--- src/rtl/button_inc_debouncer.sv ---
// -----------------------------------------------------------------------------
// button_inc_debouncer
//
// Turns a raw mechanical push-button into clean single-cycle increment strobes
// for a downstream event counter. The button is brought into the clk domain
// through a two-flop synchronizer. A four-state FSM then rejects contact bounce
// using a programmable stability window. An optional hold-to-repeat mode emits
// further strobes while the button stays down.
//
// Parameters:
//   DEBOUNCE_CYCLES : stability window for accepting a press or a release (>= 2)
//   REPEAT_EN       : 1 enables auto-repeat strobes while the button is held
//   REPEAT_DELAY    : cycles from entry into HELD until the first repeat (>= 2)
//   REPEAT_PERIOD   : cycles between later repeat strobes (>= 2)
//
// Ports:
//   clk       : system clock, rising edge
//   reset     : synchronous, active-high reset
//   btn_in    : raw button, asynchronous to clk, active-high
//   inc       : registered single-cycle increment strobe
//   btn_level : registered debounced button level
// -----------------------------------------------------------------------------
module button_inc_debouncer #(
  parameter int DEBOUNCE_CYCLES = 1000000,
  parameter bit REPEAT_EN       = 1'b0,
  parameter int REPEAT_DELAY    = 50000000,
  parameter int REPEAT_PERIOD   = 10000000
) (
  input  logic clk,
  input  logic reset,
  input  logic btn_in,
  output logic inc,
  output logic btn_level
);

  // Each counter only ever holds 0 .. (limit-1), so it never needs to wrap.
  localparam int RPT_MAX = (REPEAT_DELAY > REPEAT_PERIOD) ? REPEAT_DELAY : REPEAT_PERIOD;
  localparam int DB_W    = $clog2(DEBOUNCE_CYCLES);
  localparam int RPT_W   = $clog2(RPT_MAX);

  localparam logic [DB_W-1:0]  DB_LAST     = DB_W'(DEBOUNCE_CYCLES - 1);
  localparam logic [RPT_W-1:0] DELAY_LAST  = RPT_W'(REPEAT_DELAY - 1);
  localparam logic [RPT_W-1:0] PERIOD_LAST = RPT_W'(REPEAT_PERIOD - 1);

  typedef enum logic [1:0] {
    RELEASED,
    PRESS_WAIT,
    HELD,
    RELEASE_WAIT
  } state_t;

  // ---------------------------------------------------------------------------
  // Two-flop synchronizer. Only btn_s is used past this point.
  // ---------------------------------------------------------------------------
  logic [1:0] sync_reg;
  logic       btn_s;

  always_ff @(posedge clk) begin
    if (reset) begin
      sync_reg <= 2'b00;
    end else begin
      sync_reg <= {sync_reg[0], btn_in};
    end
  end

  assign btn_s = sync_reg[1];

  // ---------------------------------------------------------------------------
  // FSM state, counters and registered outputs
  // ---------------------------------------------------------------------------
  state_t           state_reg,     state_next;
  logic [DB_W-1:0]  db_cnt_reg,    db_cnt_next;
  logic [RPT_W-1:0] rpt_cnt_reg,   rpt_cnt_next;
  logic             rpt_phase_reg, rpt_phase_next;  // 0: first delay, 1: periodic
  logic             inc_reg,       inc_next;
  logic             level_reg,     level_next;

  always_ff @(posedge clk) begin
    if (reset) begin
      state_reg     <= RELEASED;
      db_cnt_reg    <= '0;
      rpt_cnt_reg   <= '0;
      rpt_phase_reg <= 1'b0;
      inc_reg       <= 1'b0;
      level_reg     <= 1'b0;
    end else begin
      state_reg     <= state_next;
      db_cnt_reg    <= db_cnt_next;
      rpt_cnt_reg   <= rpt_cnt_next;
      rpt_phase_reg <= rpt_phase_next;
      inc_reg       <= inc_next;
      level_reg     <= level_next;
    end
  end

  always_comb begin
    state_next     = state_reg;
    db_cnt_next    = db_cnt_reg;
    rpt_cnt_next   = rpt_cnt_reg;
    rpt_phase_next = rpt_phase_reg;
    inc_next       = 1'b0;
    level_next     = level_reg;

    case (state_reg)
      RELEASED: begin
        if (btn_s) begin
          state_next  = PRESS_WAIT;
          db_cnt_next = '0;
        end
      end

      PRESS_WAIT: begin
        if (!btn_s) begin
          // Bounce: drop back without touching the outputs.
          state_next = RELEASED;
        end else if (db_cnt_reg == DB_LAST) begin
          state_next     = HELD;
          level_next     = 1'b1;
          inc_next       = 1'b1;
          rpt_cnt_next   = '0;
          rpt_phase_next = 1'b0;
        end else begin
          db_cnt_next = db_cnt_reg + 1'b1;
        end
      end

      HELD: begin
        if (!btn_s) begin
          state_next  = RELEASE_WAIT;
          db_cnt_next = '0;
        end else if (REPEAT_EN) begin
          // The repeat counter is cleared on every HELD entry, so the first
          // strobe lands REPEAT_DELAY edges after entry and later ones every
          // REPEAT_PERIOD edges. Both limits are >= 2, so a repeat strobe can
          // never sit next to the press strobe or to another repeat.
          if (rpt_cnt_reg == (rpt_phase_reg ? PERIOD_LAST : DELAY_LAST)) begin
            inc_next       = 1'b1;
            rpt_cnt_next   = '0;
            rpt_phase_next = 1'b1;
          end else begin
            rpt_cnt_next = rpt_cnt_reg + 1'b1;
          end
        end
      end

      RELEASE_WAIT: begin
        if (btn_s) begin
          // Release bounce: back to HELD with repeat timing restarted from
          // the delay phase.
          state_next     = HELD;
          rpt_cnt_next   = '0;
          rpt_phase_next = 1'b0;
        end else if (db_cnt_reg == DB_LAST) begin
          state_next = RELEASED;
          level_next = 1'b0;
        end else begin
          db_cnt_next = db_cnt_reg + 1'b1;
        end
      end

      default: begin
        state_next = RELEASED;
      end
    endcase
  end

  assign inc       = inc_reg;
  assign btn_level = level_reg;

endmodule

--- config.mk ---
export PLATFORM = asap7
export DESIGN_NAME = button_inc_debouncer
export DESIGN_NICKNAME = d
export VERILOG_FILES = /design/src/rtl/button_inc_debouncer.sv
export SDC_FILE = /design/constraint.sdc
export NUM_CORES = 1
export LEC_CHECK = 0
export BUFFER_PORTS_ARGS = -buffer_cell BUFx2_ASAP7_75t_R
export CORE_UTILIZATION = 65
export CORNER = BC
export CTS_CLUSTER_SIZE = 14
export DETAILED_ROUTE_END_ITERATION = 6
export PLACE_DENSITY = 0.85
export SYNTH_ARGS = -nofsm -noshare
export SYNTH_HDL_FRONTEND = slang
export SYNTH_SLANG_ARGS = --single-unit
--- constraint.sdc ---
# times in ps, capacitances in fF
create_clock -name clk -period 505 [get_ports clk]
set_input_delay 75.75 -clock clk [delete_from_list [all_inputs] [get_ports clk]]
set_output_delay 75.75 -clock clk [all_outputs]
set_load 5 [all_outputs]
# After elaboration in Yosys (flattened, before gate mapping)
# Cells that the tools add are included.
[word_totals] reg_bits=26 output_inout_bits=2
[op_classes] addsub=1 eq_ne=12 mux=19 bitwise=2 reduce_logical=6
[ops] op="$mux W20" n=5
[ops] op="$pmux W20 S4" n=1
[ops] op="$add A20 B1 Y20 const B" n=1
[ops] op="$eq A20 B20 Y1 const B" n=1
[ops] op="$mux W2" n=6
[ops] op="$ne A2 B2 Y1 const B" n=6
[ops] op="$pmux W2 S4" n=1
[ops] op="$reduce_and A4 Y1" n=2
[ops] op="$ne A3 B3 Y1 const B" n=2
[ops] op="$mux W1" n=5
[ops] op="$reduce_and A5 Y1" n=1
[ops] op="$eq A2 B2 Y1 const B" n=2
[ops] op="$reduce_or A3 Y1" n=1
[ops] op="$eq A2 B1 Y1 const B" n=1
[ops] op="$logic_not A2 Y1" n=1
[ops] op="$not A1 Y1" n=2
[ops] op="$pmux W1 S2" n=1
[ops] op="$reduce_bool A2 Y1" n=1

# Longest topological paths before layout
# Gate-level depths: netlist of the first run.
[logic_depth] word_depth=4 mapped_depth=7

# Least setup slack after synthesis of the first run
# No wires, ideal clock.
[synth_timing] path_kind="register to register" start="reg db_cnt_reg[11]" end="reg db_cnt_reg[19]" arrival_time_ps=215.2 required_time_ps=489.9 slack_ps=274.7 stages_incl_launch_ff=7 n_path_buf=0 period_less_slack_ps=230.3 path_cell_list="DFFHQNx1 > OR4x2 > OR5x1 > OR3x1 > OR5x1 > OAI21x1 > OA21x2"
[synth_between] elab_chain_cells=4
[synth_rtl] item="from (decl)" line="72" source="logic [DB_W-1:0] db_cnt_reg, db_cnt_next;"
[synth_rtl] item="from (signal assigned)" line="88" source="db_cnt_reg <= db_cnt_next;"
[synth_rtl] item="$add A20 B1 Y20 or $eq A20 B20 Y1 (tied branches)"
[synth_rtl] item="$mux W20 *" line="116, 153"
[synth_rtl] item="$mux W20, on equally long branches" line="147, 113"
[synth_rtl] item="$pmux W20 S4 *" line="104" source="case (state_reg)"
# Mark *: on every way between the ends. The rest lies on a longest branch, timed or not. The select of a mux whose other input is x is not followed.
# A chain may end at the register's enable or synchronous reset.

# Final worst setup path of the first run
[layout_timing] start="reg db_cnt_reg[3]" end="reg db_cnt_reg[9]"
# Same word-level chain as after synthesis.

==> results of run 1 <==
-- metrics by stage --
stage / util [%] / instance area, sq um / hold WS [ps]
after floorplan: - / 20.82 / 32.83
after global placement: 72.21 / 21.90 / 32.92
after detailed placement: 72.21 / 21.90 / 34.00
after CTS: 73.32 / 22.23 / 35.66
after global routing: 73.32 / 22.23 / 37.91
final: 73.32 / 22.23 / 35.48
-- placed cells by master, fill, tap and decap left out --
| cell type | count |
|---|---|
| OAI22x1_ASAP7_75t_R | 1 |
| NOR2x1_ASAP7_75t_R | 9 |
| AOI221x1_ASAP7_75t_R | 2 |
| XOR2x2_ASAP7_75t_R | 1 |
| OR4x1_ASAP7_75t_R | 4 |
| NOR3x1_ASAP7_75t_R | 1 |
| OR2x2_ASAP7_75t_R | 4 |
| NAND2x1_ASAP7_75t_R | 7 |
| AND5x1_ASAP7_75t_R | 1 |
| AO33x2_ASAP7_75t_R | 1 |
| OR4x2_ASAP7_75t_R | 3 |
| OA211x2_ASAP7_75t_R | 1 |
| NAND3x1_ASAP7_75t_R | 1 |
| AOI21x1_ASAP7_75t_R | 2 |
| OA22x2_ASAP7_75t_R | 1 |
| AND4x2_ASAP7_75t_R | 1 |
| AND2x2_ASAP7_75t_R | 3 |
| AND4x1_ASAP7_75t_R | 3 |
| BUFx2_ASAP7_75t_R | 7 |
| AO211x2_ASAP7_75t_R | 1 |
| AO21x1_ASAP7_75t_R | 20 |
| INVx1_ASAP7_75t_R | 22 |
| OR3x1_ASAP7_75t_R | 10 |
| AOI211x1_ASAP7_75t_R | 3 |
| OAI21x1_ASAP7_75t_R | 7 |
| BUFx4f_ASAP7_75t_R | 1 |
| DFFHQNx1_ASAP7_75t_R | 26 |
| OR5x1_ASAP7_75t_R | 5 |
| OA21x2_ASAP7_75t_R | 12 |
| AO32x1_ASAP7_75t_R | 1 |
| AND3x1_ASAP7_75t_R | 9 |
-- power groups by stage --
stage	combinational, W	sequential [W]	clock (W)
after floorplan	0.0000104	0.0000853	0
after global placement	0.0000110	0.0000862	0
after detailed placement	0.0000112	0.0000863	0
after CTS	0.0000112	0.0000832	0.0000365
after global routing	0.0000117	0.0000835	0.0000386
final	0.0000112	0.0000832	0.0000361
-- area by class of cell --
type                            instances  area (sq um)
Clock buffer                            4        0.3353
Fill cell                             158         8.092
Inverter                               22        0.9623
Multi-Input combinational cell        114         11.90
Sequential cell                        26         7.582
Tap cell                               40         1.166
Timing Repair Buffer                    4        0.2916
-- kinds of logic after synthesis --
kind of cell / Yosys count / share of synthesized area [%]
compound gates: 52 / 28.15
simple gates: 61 / 28.22
buf+inv: 27 / 6.443
flops: 26 / 36.41
xor+xnor: 1 / 0.7703
-- critical path, delay by kind of cell (launching register included) --
| kind | cells | cell delay, ps |
|---|---|---|
| AOI/OAI and AO/OA | 3 | 65 |
| and+or+nand+nor | 3 | 122 |
| DFF | 1 | 51 |
-- worst min path at each step --
| stage | start | endpoint | slack, ps |
|---|---|---|---|
| CTS | sync_reg[0]$_SDFF_PP0_ | sync_reg[1]$_SDFF_PP0_ | 36 |
| floorplan | sync_reg[0]$_SDFF_PP0_ | sync_reg[1]$_SDFF_PP0_ | 33 |
| global placement | sync_reg[0]$_SDFF_PP0_ | sync_reg[1]$_SDFF_PP0_ | 33 |
| detailed placement | sync_reg[0]$_SDFF_PP0_ | sync_reg[1]$_SDFF_PP0_ | 34 |
| global route | sync_reg[0]$_SDFF_PP0_ | sync_reg[1]$_SDFF_PP0_ | 38 |
| finish | sync_reg[0]$_SDFF_PP0_ | sync_reg[1]$_SDFF_PP0_ | 35 |
-- metal layers --
layer / GRT usage, % / up-vias
M7: 0 / -
M6: 0 / 0
M5: 2.165 / 0
M4: 1.272 / 7
M3: 16.88 / 97
M2: 18.73 / 835
M1: - / 608
==> impl_metrics.prom, run 1 <==
# TYPE chip_impl_metric gauge
chip_impl_info{name="run_status",value="complete, no violations"} 1
chip_impl_info{name="synthMostInstantiatedCell",value="DFFHQNx1_ASAP7_75t_R"} 1
chip_impl_info{name="worst_setup_path_start_kind",value="register"} 1
chip_impl_metric{name="core_region_area",unit="sq um"} 30.33
chip_impl_metric{name="p_int",unit="W"} 0.00009853
chip_impl_metric{name="post_layout_net_count",unit=""} 174
chip_impl_metric{name="detailroute.wirelength.m3",unit="microns"} 186
chip_impl_metric{name="worstRegToRegCells",unit=""} 6
chip_impl_metric{name="path_clk_slew",unit="ps"} 31
chip_impl_metric{name="total_wire_length_after_detailed_routing",unit="microns"} 363
chip_impl_metric{name="cellPowerDensity",unit="nW/um^2"} 5870
chip_impl_info{name="timing.critical_path.cells",value="OR5x1, OR3x1, OR3x1, AOI21x1, AO21x1, OA21x2"} 1
chip_impl_metric{name="pwr-share-clk",unit="%"} 27.7
chip_impl_metric{name="drt-m2-wl",unit="microns"} 137
chip_impl_metric{name="p_switching",unit="W"} 0.00003198
chip_impl_info{name="critical_path.slowest_cell",value="OR5x1_ASAP7_75t_R"} 1
chip_impl_info{name="synth_top_area_cell",value="DFFHQNx1_ASAP7_75t_R"} 1
chip_impl_metric{name="report.power.total",unit="W"} 0.0001305
chip_impl_metric{name="rrSetupSlack",unit="ps"} 255
chip_impl_info{name="timing.hold.worst.class",value="register to register"} 1
chip_impl_metric{name="mappedNetlistArea",unit="sq um"} 20.82
chip_impl_metric{name="dp_hpwl",unit="microns"} 279.5
chip_impl_metric{name="ys_warn_count",unit=""} 1
chip_impl_metric{name="postCtsSetupRepairBufs",unit=""} 0
chip_impl_metric{name="die_width",unit="microns"} 7.659
chip_impl_metric{name="worstMarginPinSlew",unit="ps"} 124.3
chip_impl_metric{name="number_of_flip_flops_under_the_largest_register_name",unit=""} 20
chip_impl_metric{name="num_antenna_cells",unit=""} 0
chip_impl_metric{name="clock_latency",unit="ps"} 37
chip_impl_metric{name="setup_viol_count_final",unit=""} 0
chip_impl_metric{name="numCtsBuffers",unit=""} 3
chip_impl_metric{name="max-vdd-ir-drop",unit="mV"} 3.677
chip_impl_info{name="synth_commonest_cells",value="DFFHQNx1_ASAP7_75t_R (26), INVx1_ASAP7_75t_R (22), AO21x1_ASAP7_75t_R (20)"} 1
chip_impl_info{name="synth_flop_cell",value="DFFHQNx1_ASAP7_75t_R"} 1
chip_impl_metric{name="die-height",unit="microns"} 7.659
chip_impl_metric{name="final_cell_count_no_fill",unit=""} 210
chip_impl_info{name="path_common_cell",value="OR3x1_ASAP7_75t_R"} 1
chip_impl_metric{name="timing.final.crit_period",unit="ps"} 249.7
chip_impl_metric{name="min_path_cells",unit=""} 1
chip_impl_metric{name="synth_sequential_area_ratio",unit="%"} 36.41
chip_impl_metric{name="seq_power_share",unit="%"} 63.7
chip_impl_metric{name="period_share",unit="%"} 49.45
chip_impl_info{name="clock_root_buffer",value="BUFx2_ASAP7_75t_R"} 1
chip_impl_info{name="synth.top_cells.by_area",value="DFFHQNx1_ASAP7_75t_R (36%), AO21x1_ASAP7_75t_R (8.4%), OA21x2_ASAP7_75t_R (5.9%)"} 1
chip_impl_metric{name="synth_fp_nets",unit=""} 170
chip_impl_metric{name="setup_slack",unit="ps"} 255.3
chip_impl_metric{name="hold_viol_final",unit=""} 0
chip_impl_metric{name="fin_worst_skew",unit="ps"} 2.871
chip_impl_metric{name="via_count",unit=""} 1547
chip_impl_metric{name="vias_in_the_first_global_route",unit=""} 1412
chip_impl_metric{name="grtUsageTotal",unit="%"} 8.069
chip_impl_info{name="reg_to_reg_endpoint",value="db_cnt_reg[9]$_SDFFE_PP0P_"} 1
chip_impl_metric{name="comb_power_share",unit="%"} 8.6
chip_impl_info{name="tritoncts",value="done"} 1
chip_impl_metric{name="power.switching_fraction",unit="%"} 24.50
chip_impl_metric{name="drt_pass1_iterations",unit=""} 4
chip_impl_metric{name="cts.sink_count",unit=""} 26
chip_impl_metric{name="cts_resized",unit=""} 0
chip_impl_metric{name="highest_cell_delay_on_the_worst_timing_path",unit="ps"} 53
chip_impl_info{name="crit_end",value="db_cnt_reg[9]$_SDFFE_PP0P_"} 1
chip_impl_info{name="timing.setup.critical_path_class",value="register to register"} 1
chip_impl_info{name="worst_setup_path_end_kind",value="register"} 1
chip_impl_info{name="startpoint",value="db_cnt_reg[3]$_SDFFE_PP0P_"} 1
chip_impl_metric{name="htree_num_levels",unit=""} 1
chip_impl_metric{name="cts.path.max_buffers",unit=""} 2
chip_impl_metric{name="fmaxAchievable",unit="MHz"} 4004
chip_impl_metric{name="arrival",unit="ps"} 280
chip_impl_metric{name="routabilityCongestion",unit=""} 0.4920
chip_impl_metric{name="synthesized_instance_count",unit=""} 167
chip_impl_metric{name="drive_above_1_share",unit="%"} 21.18
chip_impl_metric{name="start_util",unit="%"} 68.65
chip_impl_metric{name="cp.required",unit="ps"} 535
chip_impl_info{name="maxUsedRoutingLayer",value="M5"} 1
chip_impl_metric{name="grt_remaining_overflow",unit=""} 0
chip_impl_metric{name="drc",unit=""} 0
chip_impl_metric{name="fp.dieArea",unit="sq um"} 58.66
chip_impl_metric{name="syn2layout_area_growth",unit="%"} 6.794
chip_impl_metric{name="ioPinCount",unit=""} 5
chip_impl_info{name="regToRegStartpoint",value="db_cnt_reg[3]$_SDFFE_PP0P_"} 1
chip_impl_metric{name="drtAntennaViolNets",unit=""} 0
chip_impl_metric{name="wire_per_inst",unit="microns"} 1.729
chip_impl_metric{name="wl_m4",unit="microns"} 33
chip_impl_metric{name="drt_iter0_drcs",unit=""} 41
chip_impl_metric{name="postSynth.asyncResetShare",unit="%"} 0
chip_impl_metric{name="dp.cells",unit=""} 206
chip_impl_metric{name="synth_top_cell_area_share",unit="%"} 36.41
chip_impl_metric{name="synth-seq-cells",unit=""} 26
chip_impl_metric{name="viasPerCell",unit=""} 7.367
chip_impl_metric{name="buffers_on_ports",unit=""} 4
chip_impl_metric{name="rows",unit=""} 20
chip_impl_metric{name="place_worst_setup_slack",unit="ps"} 257.7
chip_impl_metric{name="cts_hold_buf",unit=""} 0
chip_impl_metric{name="wire_length_of_the_first_global_routing_pass",unit="microns"} 624
chip_impl_metric{name="final_max_slew_viol_count",unit=""} 0
chip_impl_info{name="unrepaired_setup_endpoints_after_global_routing",value="false"} 1
chip_impl_metric{name="ys_types",unit=""} 31
chip_impl_metric{name="worst_slew_margin_rel",unit="%"} 61.15
chip_impl_metric{name="grt_start_max_net_pins",unit=""} 18
chip_impl_metric{name="syn-mean-instance-area",unit="sq um"} 0.1247
chip_impl_metric{name="maxCapViolCount",unit=""} 0
chip_impl_metric{name="final.setup.tns",unit="ps"} 0
chip_impl_metric{name="timing.critical_path.fanout_max",unit=""} 9
chip_impl_metric{name="total_leakage_power",unit="nW"} 12.47
Power figures use the tool's default switching activity.
==> run 2, diff against run 1 <==
CORE_UTILIZATION = 55   (was 65)
PLACE_DENSITY = 0.77   (was 0.85)
clock period = 212 ps   (was 505 ps; I/O delays follow)
==> impl_metrics.prom, run 2 (synthesis results as in run 1) <==
# TYPE chip_impl_metric gauge
chip_impl_metric{name="grt_remaining_overflow",unit=""} 0
chip_impl_metric{name="drtAntennaViolNets",unit=""} 0
chip_impl_metric{name="dp_hpwl",unit="microns"} 324.5
chip_impl_info{name="unrepaired_setup_endpoints_after_global_routing",value="true"} 1
chip_impl_info{name="tritoncts",value="done"} 1
chip_impl_metric{name="cellPowerDensity",unit="nW/um^2"} 12540
chip_impl_info{name="run_status",value="complete, no violations"} 1
chip_impl_metric{name="rrSetupSlack",unit="ps"} 3
chip_impl_info{name="layout_common_cells",value="BUFx3_ASAP7_75t_R (30), DFFHQNx1_ASAP7_75t_R (24), INVx1_ASAP7_75t_R (22)"} 1
chip_impl_metric{name="detailroute.wirelength.m3",unit="microns"} 216
chip_impl_metric{name="routabilityCongestion",unit=""} 0.4806
chip_impl_info{name="timing.hold.worst.class",value="input pin to register"} 1
chip_impl_info{name="clock_root_buffer",value="BUFx2_ASAP7_75t_R"} 1
chip_impl_metric{name="wl_m4",unit="microns"} 36
chip_impl_info{name="critical_path.slowest_cell",value="DFFHQNx2_ASAP7_75t_R"} 1
chip_impl_metric{name="total_leakage_power",unit="nW"} 17.63
chip_impl_metric{name="path_clk_slew",unit="ps"} 32
chip_impl_metric{name="grtUsageTotal",unit="%"} 8.051
chip_impl_metric{name="wire_per_inst",unit="microns"} 1.663
chip_impl_metric{name="drc",unit=""} 0
chip_impl_metric{name="hold_viol_final",unit=""} 0
chip_impl_metric{name="setup_viol_count_final",unit=""} 0
chip_impl_info{name="timing.setup.critical_path_class",value="register to register"} 1
chip_impl_metric{name="wire_length_of_the_first_global_routing_pass",unit="microns"} 686
chip_impl_metric{name="grt_start_max_net_pins",unit=""} 15
chip_impl_metric{name="num_antenna_cells",unit=""} 0
chip_impl_metric{name="vias_in_the_first_global_route",unit=""} 1610
chip_impl_metric{name="start_util",unit="%"} 57.44
chip_impl_info{name="startpoint",value="db_cnt_reg[11]$_SDFFE_PP0P_"} 1
chip_impl_metric{name="highest_cell_delay_on_the_worst_timing_path",unit="ps"} 53
chip_impl_metric{name="drt_pass1_iterations",unit=""} 3
chip_impl_metric{name="ioPinCount",unit=""} 5
chip_impl_info{name="path_common_cell",value="OR5x1_ASAP7_75t_R"} 1
chip_impl_metric{name="fp.dieArea",unit="sq um"} 66.46
chip_impl_info{name="timing.critical_path.cells",value="OR4x2, OR5x1, OR3x1, OR5x1, OAI21x1, OA21x2"} 1
chip_impl_info{name="crit_end",value="db_cnt_reg[19]$_SDFFE_PP0P_"} 1
chip_impl_info{name="reg_to_reg_endpoint",value="db_cnt_reg[19]$_SDFFE_PP0P_"} 1
chip_impl_metric{name="numCtsBuffers",unit=""} 3
chip_impl_metric{name="final_max_slew_viol_count",unit=""} 0
chip_impl_metric{name="drt_iter0_drcs",unit=""} 31
chip_impl_metric{name="drt-m2-wl",unit="microns"} 148
chip_impl_metric{name="core_region_area",unit="sq um"} 36.25
chip_impl_metric{name="critical_path_cell_count",unit=""} 6
chip_impl_metric{name="post_layout_net_count",unit=""} 206
chip_impl_metric{name="fmaxAchievable",unit="MHz"} 4779
chip_impl_metric{name="buffers_on_ports",unit=""} 4
chip_impl_metric{name="cts.path.max_buffers",unit=""} 2
chip_impl_metric{name="arrival",unit="ps"} 240
chip_impl_metric{name="die-height",unit="microns"} 8.152
chip_impl_metric{name="max-vdd-ir-drop",unit="mV"} 4.533
chip_impl_info{name="layout_commonest_cell",value="BUFx3_ASAP7_75t_R"} 1
chip_impl_metric{name="htree_num_levels",unit=""} 1
chip_impl_metric{name="rows",unit=""} 22
chip_impl_metric{name="worstMarginPinSlew",unit="ps"} 55.50
chip_impl_metric{name="period_share",unit="%"} 98.71
chip_impl_metric{name="final.setup.tns",unit="ps"} 0
chip_impl_metric{name="clock_latency",unit="ps"} 38
chip_impl_info{name="critPathTopFamily",value="simple AND/OR/NAND/NOR gates"} 1
chip_impl_metric{name="via_count",unit=""} 1635
chip_impl_metric{name="drive_above_1_share",unit="%"} 35.15
chip_impl_info{name="worst_setup_path_start_kind",value="register"} 1
chip_impl_metric{name="die_width",unit="microns"} 8.152
chip_impl_metric{name="cp.required",unit="ps"} 243
chip_impl_metric{name="timing.final.crit_period",unit="ps"} 209.3
chip_impl_metric{name="viasPerCell",unit=""} 6.646
chip_impl_info{name="regToRegStartpoint",value="db_cnt_reg[11]$_SDFFE_PP0P_"} 1
chip_impl_metric{name="syn2layout_area_growth",unit="%"} 21.57
chip_impl_metric{name="maxCapViolCount",unit=""} 0
chip_impl_metric{name="cp.buffers_inverters",unit=""} 0
chip_impl_metric{name="timing.critical_path.fanout_max",unit=""} 4
chip_impl_metric{name="cts.sink_count",unit=""} 26
chip_impl_metric{name="total_wire_length_after_detailed_routing",unit="microns"} 409
chip_impl_info{name="hold_path.startpoint",value="btn_in"} 1
chip_impl_metric{name="fillCellCount",unit=""} 199
chip_impl_metric{name="number_of_flip_flops_under_the_largest_register_name",unit=""} 20
chip_impl_info{name="worst_setup_path_end_kind",value="register"} 1
chip_impl_metric{name="worstRegToRegCells",unit=""} 6
chip_impl_metric{name="report.power.total",unit="W"} 0.0003175
chip_impl_metric{name="fraction_of_the_core_area_covered_by_cells_at_the_end_of_the_flow",unit="%"} 69.83
chip_impl_metric{name="worst_slew_margin_rel",unit="%"} 82.66
chip_impl_metric{name="fin_worst_skew",unit="ps"} 3.367
==> run 2: cell count changes in the layout (fill, tap and decap cells not counted) <==
cell | before | now
BUFx6f_ASAP7_75t_R | 0 | 2
OR3x2_ASAP7_75t_R | 0 | 1
DFFHQNx2_ASAP7_75t_R | 0 | 2
DFFHQNx1_ASAP7_75t_R | 26 | 24
OR3x1_ASAP7_75t_R | 10 | 9
BUFx3_ASAP7_75t_R | 0 | 30
==> run 2: what timing repair did <==
item,CTS,global route
pin swaps,0,3
hold buffers,0,0
endpoints found under the setup margin,2,8
resized for setup,0,0
setup buffers,1,1
==> run 2: power by group <==
part / switching (W) / internal (W)
registers: 0.00000513 / 0.000191
logic: 0.0000167 / 0.0000166
clock network: 0.0000574 / 0.0000308
total: 0.0000793 / 0.000238
==> run 2: final cells by class <==
class	instances	area (sq um)	share of cell area (%)
multi-input cells	114	11.91	47.06
flip-flops and latches	26	7.611	30.07
repair buffers	36	3.208	12.67
well taps	44	1.283	5.069
inverters	22	0.9623	3.802
clock buffers	4	0.3353	1.325
==> run 2: through the flow <==
step	setup slack, ps	cell area [sq um]	std cells	hold slack (ps)
finish	2.740	25.31	246	2.396
global route	-1.962	25.31	246	0.6779
floorplan	-11.52	20.86	167	32.83
detailed placement	-1.483	24.80	240	33.31
CTS	2.939	25.22	245	1.967
global placement	2.447	24.80	240	33.31
==> run 2: how the worst min path moves through the flow <==
stage / end / slack, ps / cells after the start
4_1_cts: sync_reg[0]$_SDFF_PP0_ / 2 / 2
2_1_floorplan: sync_reg[1]$_SDFF_PP0_ / 33 / 1
5_1_grt: sync_reg[0]$_SDFF_PP0_ / 0.7 / 2
3_5_place_dp: sync_reg[1]$_SDFF_PP0_ / 33 / 1
6_report: sync_reg[0]$_SDFF_PP0_ / 2 / 2
3_3_place_gp: sync_reg[1]$_SDFF_PP0_ / 33 / 1
==> run 2: worst register-to-register path: cells and delay by family (launching register included) <==
family             cells  stage delay (ps)
and+or+nand+nor        4              122
DFF                    1               53
AOI/OAI and AO/OA      2               27
==> run 2: per-layer routing <==
layer | part of all wire, % | track usage (%)
M7 | 0 | 0
M6 | 0 | 0
M5 | 2.0 | 2.794
M4 | 8.8 | 1.424
M3 | 53 | 17.46
M2 | 36 | 17.24
==> run 3, diff against run 2 <==
ABC_AREA = 1   (was not set)
CORE_UTILIZATION = 56   (was 55)
PLACE_DENSITY = 0.78   (was 0.77)
==> impl_metrics.prom, run 3 <==
# TYPE chip_impl_metric gauge
chip_impl_info{name="run_status",value="complete, no violations"} 1
chip_impl_info{name="regToRegStartpoint",value="db_cnt_reg[1]$_SDFFE_PP0P_"} 1
chip_impl_info{name="tritoncts",value="done"} 1
chip_impl_info{name="crit_end",value="db_cnt_reg[7]$_SDFFE_PP0P_"} 1
chip_impl_metric{name="syn2layout_area_growth",unit="%"} 7.768
chip_impl_metric{name="worst_slew_margin_rel",unit="%"} 67.59
chip_impl_info{name="critPathTopFamily",value="simple AND/OR/NAND/NOR gates"} 1
chip_impl_metric{name="synth_fp_nets",unit=""} 246
chip_impl_metric{name="cp.required",unit="ps"} 240
chip_impl_metric{name="synth-seq-cells",unit=""} 26
chip_impl_metric{name="timing.final.crit_period",unit="ps"} 202.8
chip_impl_metric{name="postSynth.asyncResetShare",unit="%"} 0
chip_impl_metric{name="cp.buffers_inverters",unit=""} 1
chip_impl_metric{name="setup_slack",unit="ps"} 9.215
chip_impl_metric{name="critical_path_cell_count",unit=""} 8
chip_impl_metric{name="num_antenna_cells",unit=""} 0
chip_impl_metric{name="setup_viol_count_final",unit=""} 0
chip_impl_metric{name="vias_in_the_first_global_route",unit=""} 1822
chip_impl_metric{name="total_leakage_power",unit="nW"} 19.40
chip_impl_metric{name="cellPowerDensity",unit="nW/um^2"} 8930
chip_impl_metric{name="drt_iter0_drcs",unit=""} 27
chip_impl_metric{name="wire_length_of_the_first_global_routing_pass",unit="microns"} 815
chip_impl_metric{name="drt-m2-wl",unit="microns"} 201
chip_impl_info{name="timing.setup.critical_path_class",value="register to register"} 1
chip_impl_info{name="critical_path.slowest_cell",value="DFFHQNx1_ASAP7_75t_R"} 1
chip_impl_metric{name="die_width",unit="microns"} 9.300
chip_impl_metric{name="detailroute.wirelength.m3",unit="microns"} 245
chip_impl_metric{name="max-vdd-ir-drop",unit="mV"} 2.661
chip_impl_metric{name="via_count",unit=""} 1922
chip_impl_metric{name="place_worst_setup_slack",unit="ps"} 11.29
chip_impl_info{name="worst_setup_path_start_kind",value="register"} 1
chip_impl_metric{name="viasPerCell",unit=""} 6.261
chip_impl_metric{name="ys_warn_count",unit=""} 1
chip_impl_metric{name="syn-mean-instance-area",unit="sq um"} 0.1228
chip_impl_metric{name="fmaxAchievable",unit="MHz"} 4931
chip_impl_info{name="synth_commonest_cells",value="NOR2x1_ASAP7_75t_R (35), NAND2x1_ASAP7_75t_R (34), INVx1_ASAP7_75t_R (33)"} 1
chip_impl_info{name="startpoint",value="db_cnt_reg[1]$_SDFFE_PP0P_"} 1
chip_impl_metric{name="worstRegToRegCells",unit=""} 8
chip_impl_metric{name="period_share",unit="%"} 95.65
chip_impl_metric{name="synth_sequential_area_ratio",unit="%"} 25.40
chip_impl_metric{name="grt_remaining_overflow",unit=""} 0
chip_impl_metric{name="synth_top_cell_area_share",unit="%"} 25.40
chip_impl_info{name="synth_top_area_cell",value="DFFHQNx1_ASAP7_75t_R"} 1
chip_impl_metric{name="total_wire_length_after_detailed_routing",unit="microns"} 481
chip_impl_metric{name="grt_start_max_net_pins",unit=""} 20
chip_impl_info{name="timing.critical_path.cells",value="NOR2x2, NAND2x2, NOR2x1, NAND2x1, OAI21x1, BUFx3, NAND3x1, AOI21x1"} 1
chip_impl_metric{name="arrival",unit="ps"} 231
chip_impl_metric{name="ys_types",unit=""} 22
chip_impl_metric{name="ioPinCount",unit=""} 5
chip_impl_metric{name="routabilityCongestion",unit=""} 0.4978
chip_impl_metric{name="worstMarginPinSlew",unit="ps"} 103.7
chip_impl_metric{name="start_util",unit="%"} 58.75
chip_impl_metric{name="clock_latency",unit="ps"} 40
chip_impl_info{name="synth_flop_cell",value="DFFHQNx1_ASAP7_75t_R"} 1
chip_impl_info{name="synth.top_cells.by_area",value="DFFHQNx1_ASAP7_75t_R (25%), NAND3x1_ASAP7_75t_R (17%), NOR2x1_ASAP7_75t_R (10%)"} 1
chip_impl_metric{name="fp.dieArea",unit="sq um"} 86.49
chip_impl_metric{name="buffers_on_ports",unit=""} 4
chip_impl_metric{name="timing.critical_path.fanout_max",unit=""} 7
chip_impl_metric{name="path_clk_slew",unit="ps"} 38
chip_impl_metric{name="final_max_slew_viol_count",unit=""} 0
chip_impl_metric{name="maxCapViolCount",unit=""} 0
chip_impl_info{name="clock_root_buffer",value="BUFx2_ASAP7_75t_R"} 1
chip_impl_metric{name="drtAntennaViolNets",unit=""} 0
chip_impl_metric{name="grtUsageTotal",unit="%"} 7.214
chip_impl_info{name="layout_common_cells",value="NOR2x1_ASAP7_75t_R (35), NAND2x1_ASAP7_75t_R (34), INVx1_ASAP7_75t_R (33)"} 1
chip_impl_metric{name="hold_viol_final",unit=""} 0
chip_impl_metric{name="core_region_area",unit="sq um"} 50.80
chip_impl_metric{name="wl_m4",unit="microns"} 26
chip_impl_metric{name="numCtsBuffers",unit=""} 3
chip_impl_metric{name="rows",unit=""} 26
chip_impl_metric{name="final.setup.tns",unit="ps"} 0
chip_impl_metric{name="dp_hpwl",unit="microns"} 381.5
chip_impl_info{name="layout_commonest_cell",value="NOR2x1_ASAP7_75t_R"} 1
chip_impl_metric{name="drc",unit=""} 0
chip_impl_metric{name="fin_worst_skew",unit="ps"} 4.475
chip_impl_info{name="synthMostInstantiatedCell",value="NOR2x1_ASAP7_75t_R"} 1
chip_impl_info{name="timing.hold.worst.class",value="input pin to register"} 1
chip_impl_info{name="worst_setup_path_end_kind",value="register"} 1
chip_impl_metric{name="drt_pass1_iterations",unit=""} 4
chip_impl_metric{name="number_of_flip_flops_under_the_largest_register_name",unit=""} 20
chip_impl_metric{name="hold_slack",unit="ps"} 11.62
chip_impl_metric{name="cts.path.max_buffers",unit=""} 2
chip_impl_info{name="reg_to_reg_endpoint",value="db_cnt_reg[7]$_SDFFE_PP0P_"} 1
chip_impl_metric{name="die-height",unit="microns"} 9.300
chip_impl_metric{name="htree_num_levels",unit=""} 1
chip_impl_metric{name="post_layout_net_count",unit=""} 259
chip_impl_metric{name="highest_cell_delay_on_the_worst_timing_path",unit="ps"} 53
chip_impl_metric{name="drive_above_1_share",unit="%"} 16.86
chip_impl_metric{name="wire_per_inst",unit="microns"} 1.567
chip_impl_metric{name="min_path_cells",unit=""} 3
chip_impl_metric{name="mappedNetlistArea",unit="sq um"} 29.85
chip_impl_info{name="unrepaired_setup_endpoints_after_global_routing",value="false"} 1
chip_impl_metric{name="rrSetupSlack",unit="ps"} 9
chip_impl_metric{name="cts.sink_count",unit=""} 26
chip_impl_metric{name="synthesized_instance_count",unit=""} 243
==> run 3: cell types whose count changed after synthesis, sizes merged, moves of 10 or more <==
| cell | previous run | this run |
|---|---|---|
| NAND2 | 7 | 37 |
| OR3 | 10 | 0 |
| OA21 | 12 | 0 |
| NOR2 | 9 | 36 |
| NAND3 | 1 | 32 |
| AO21 | 20 | 6 |
| AOI21 | 2 | 26 |
| INV | 22 | 34 |
==> run 3: logic make-up after synthesis <==
logic type	share of synthesized area [%]
compound gates	17.78
simple gates	44.94
xor+xnor	2.687
buf+inv	9.184
flops	25.40
==> run 3: metrics by stage <==
step / util [%] / instance area (sq um) / std cells / power [W]
3_3_place_gp: 62.57 / 31.78 / 302 / 0.0002077
4_1_cts: 63.29 / 32.15 / 307 / 0.0002877
2_1_floorplan: - / 29.85 / 243 / 0.0002062
5_1_grt: 63.32 / 32.16 / 307 / 0.0002923
3_5_place_dp: 62.57 / 31.78 / 302 / 0.0002078
6_report: 63.32 / 32.16 / 307 / 0.0002872
==> run 3: report_power, final <==
group,internal [W],leakage [nW],switching [W]
combinational,0.00000381,14.9,0.0000117
sequential,0.000185,4.33,0.000000914
clock,0.0000224,0.179,0.0000637
==> run 3: timing repair <==
| item | 4_1_cts | 5_1_grt |
|---|---|---|
| hold buffers | 1 | 0 |
| setup buffers | 0 | 0 |
| setup endpoints to repair | 0 | 3 |
| hold endpoints to repair | 1 | 0 |
| gates resized for setup | 0 | 1 |
==> run 3: area by class of cell <==
| class | count | area (sq um) |
|---|---|---|
| Tap cell | 52 | 1.516 |
| Sequential cell | 26 | 7.596 |
| Inverter | 34 | 1.502 |
| Clock inverter | 1 | 0.07290 |
| Multi-Input combinational cell | 171 | 19.52 |
| Timing Repair Buffer | 20 | 1.735 |
| Fill cell | 291 | 18.63 |
| Clock buffer | 3 | 0.2187 |
==> run 3: worst min-delay path by stage <==
stage,start,to,slack [ps]
detailed placement,sync_reg[0]$_SDFF_PP0_,sync_reg[1]$_SDFF_PP0_,34
finish,btn_in,sync_reg[0]$_SDFF_PP0_,12
global route,btn_in,sync_reg[0]$_SDFF_PP0_,11
floorplan,sync_reg[0]$_SDFF_PP0_,sync_reg[1]$_SDFF_PP0_,33
global placement,sync_reg[0]$_SDFF_PP0_,sync_reg[1]$_SDFF_PP0_,33
CTS,reset,db_cnt_reg[18]$_SDFFE_PP0P_,11
==> run 3: layer usage <==
metal  part of all wire [%]  global-route usage [%]
M7                        0                       0
M6                        0                       0
M5                      1.5                   1.664
M4                      5.4                   1.172
M3                       51                   15.31
M2                       42                   16.44
==> run 3: worst register-to-register path: cells and delay by family (launching register included) <==
family | cells | stage delay [ps]
buffers and inverters | 1 | 29
AO/OA/AOI/OAI | 2 | 33
flip-flops | 1 | 53
AND/OR/NAND/NOR | 5 | 75
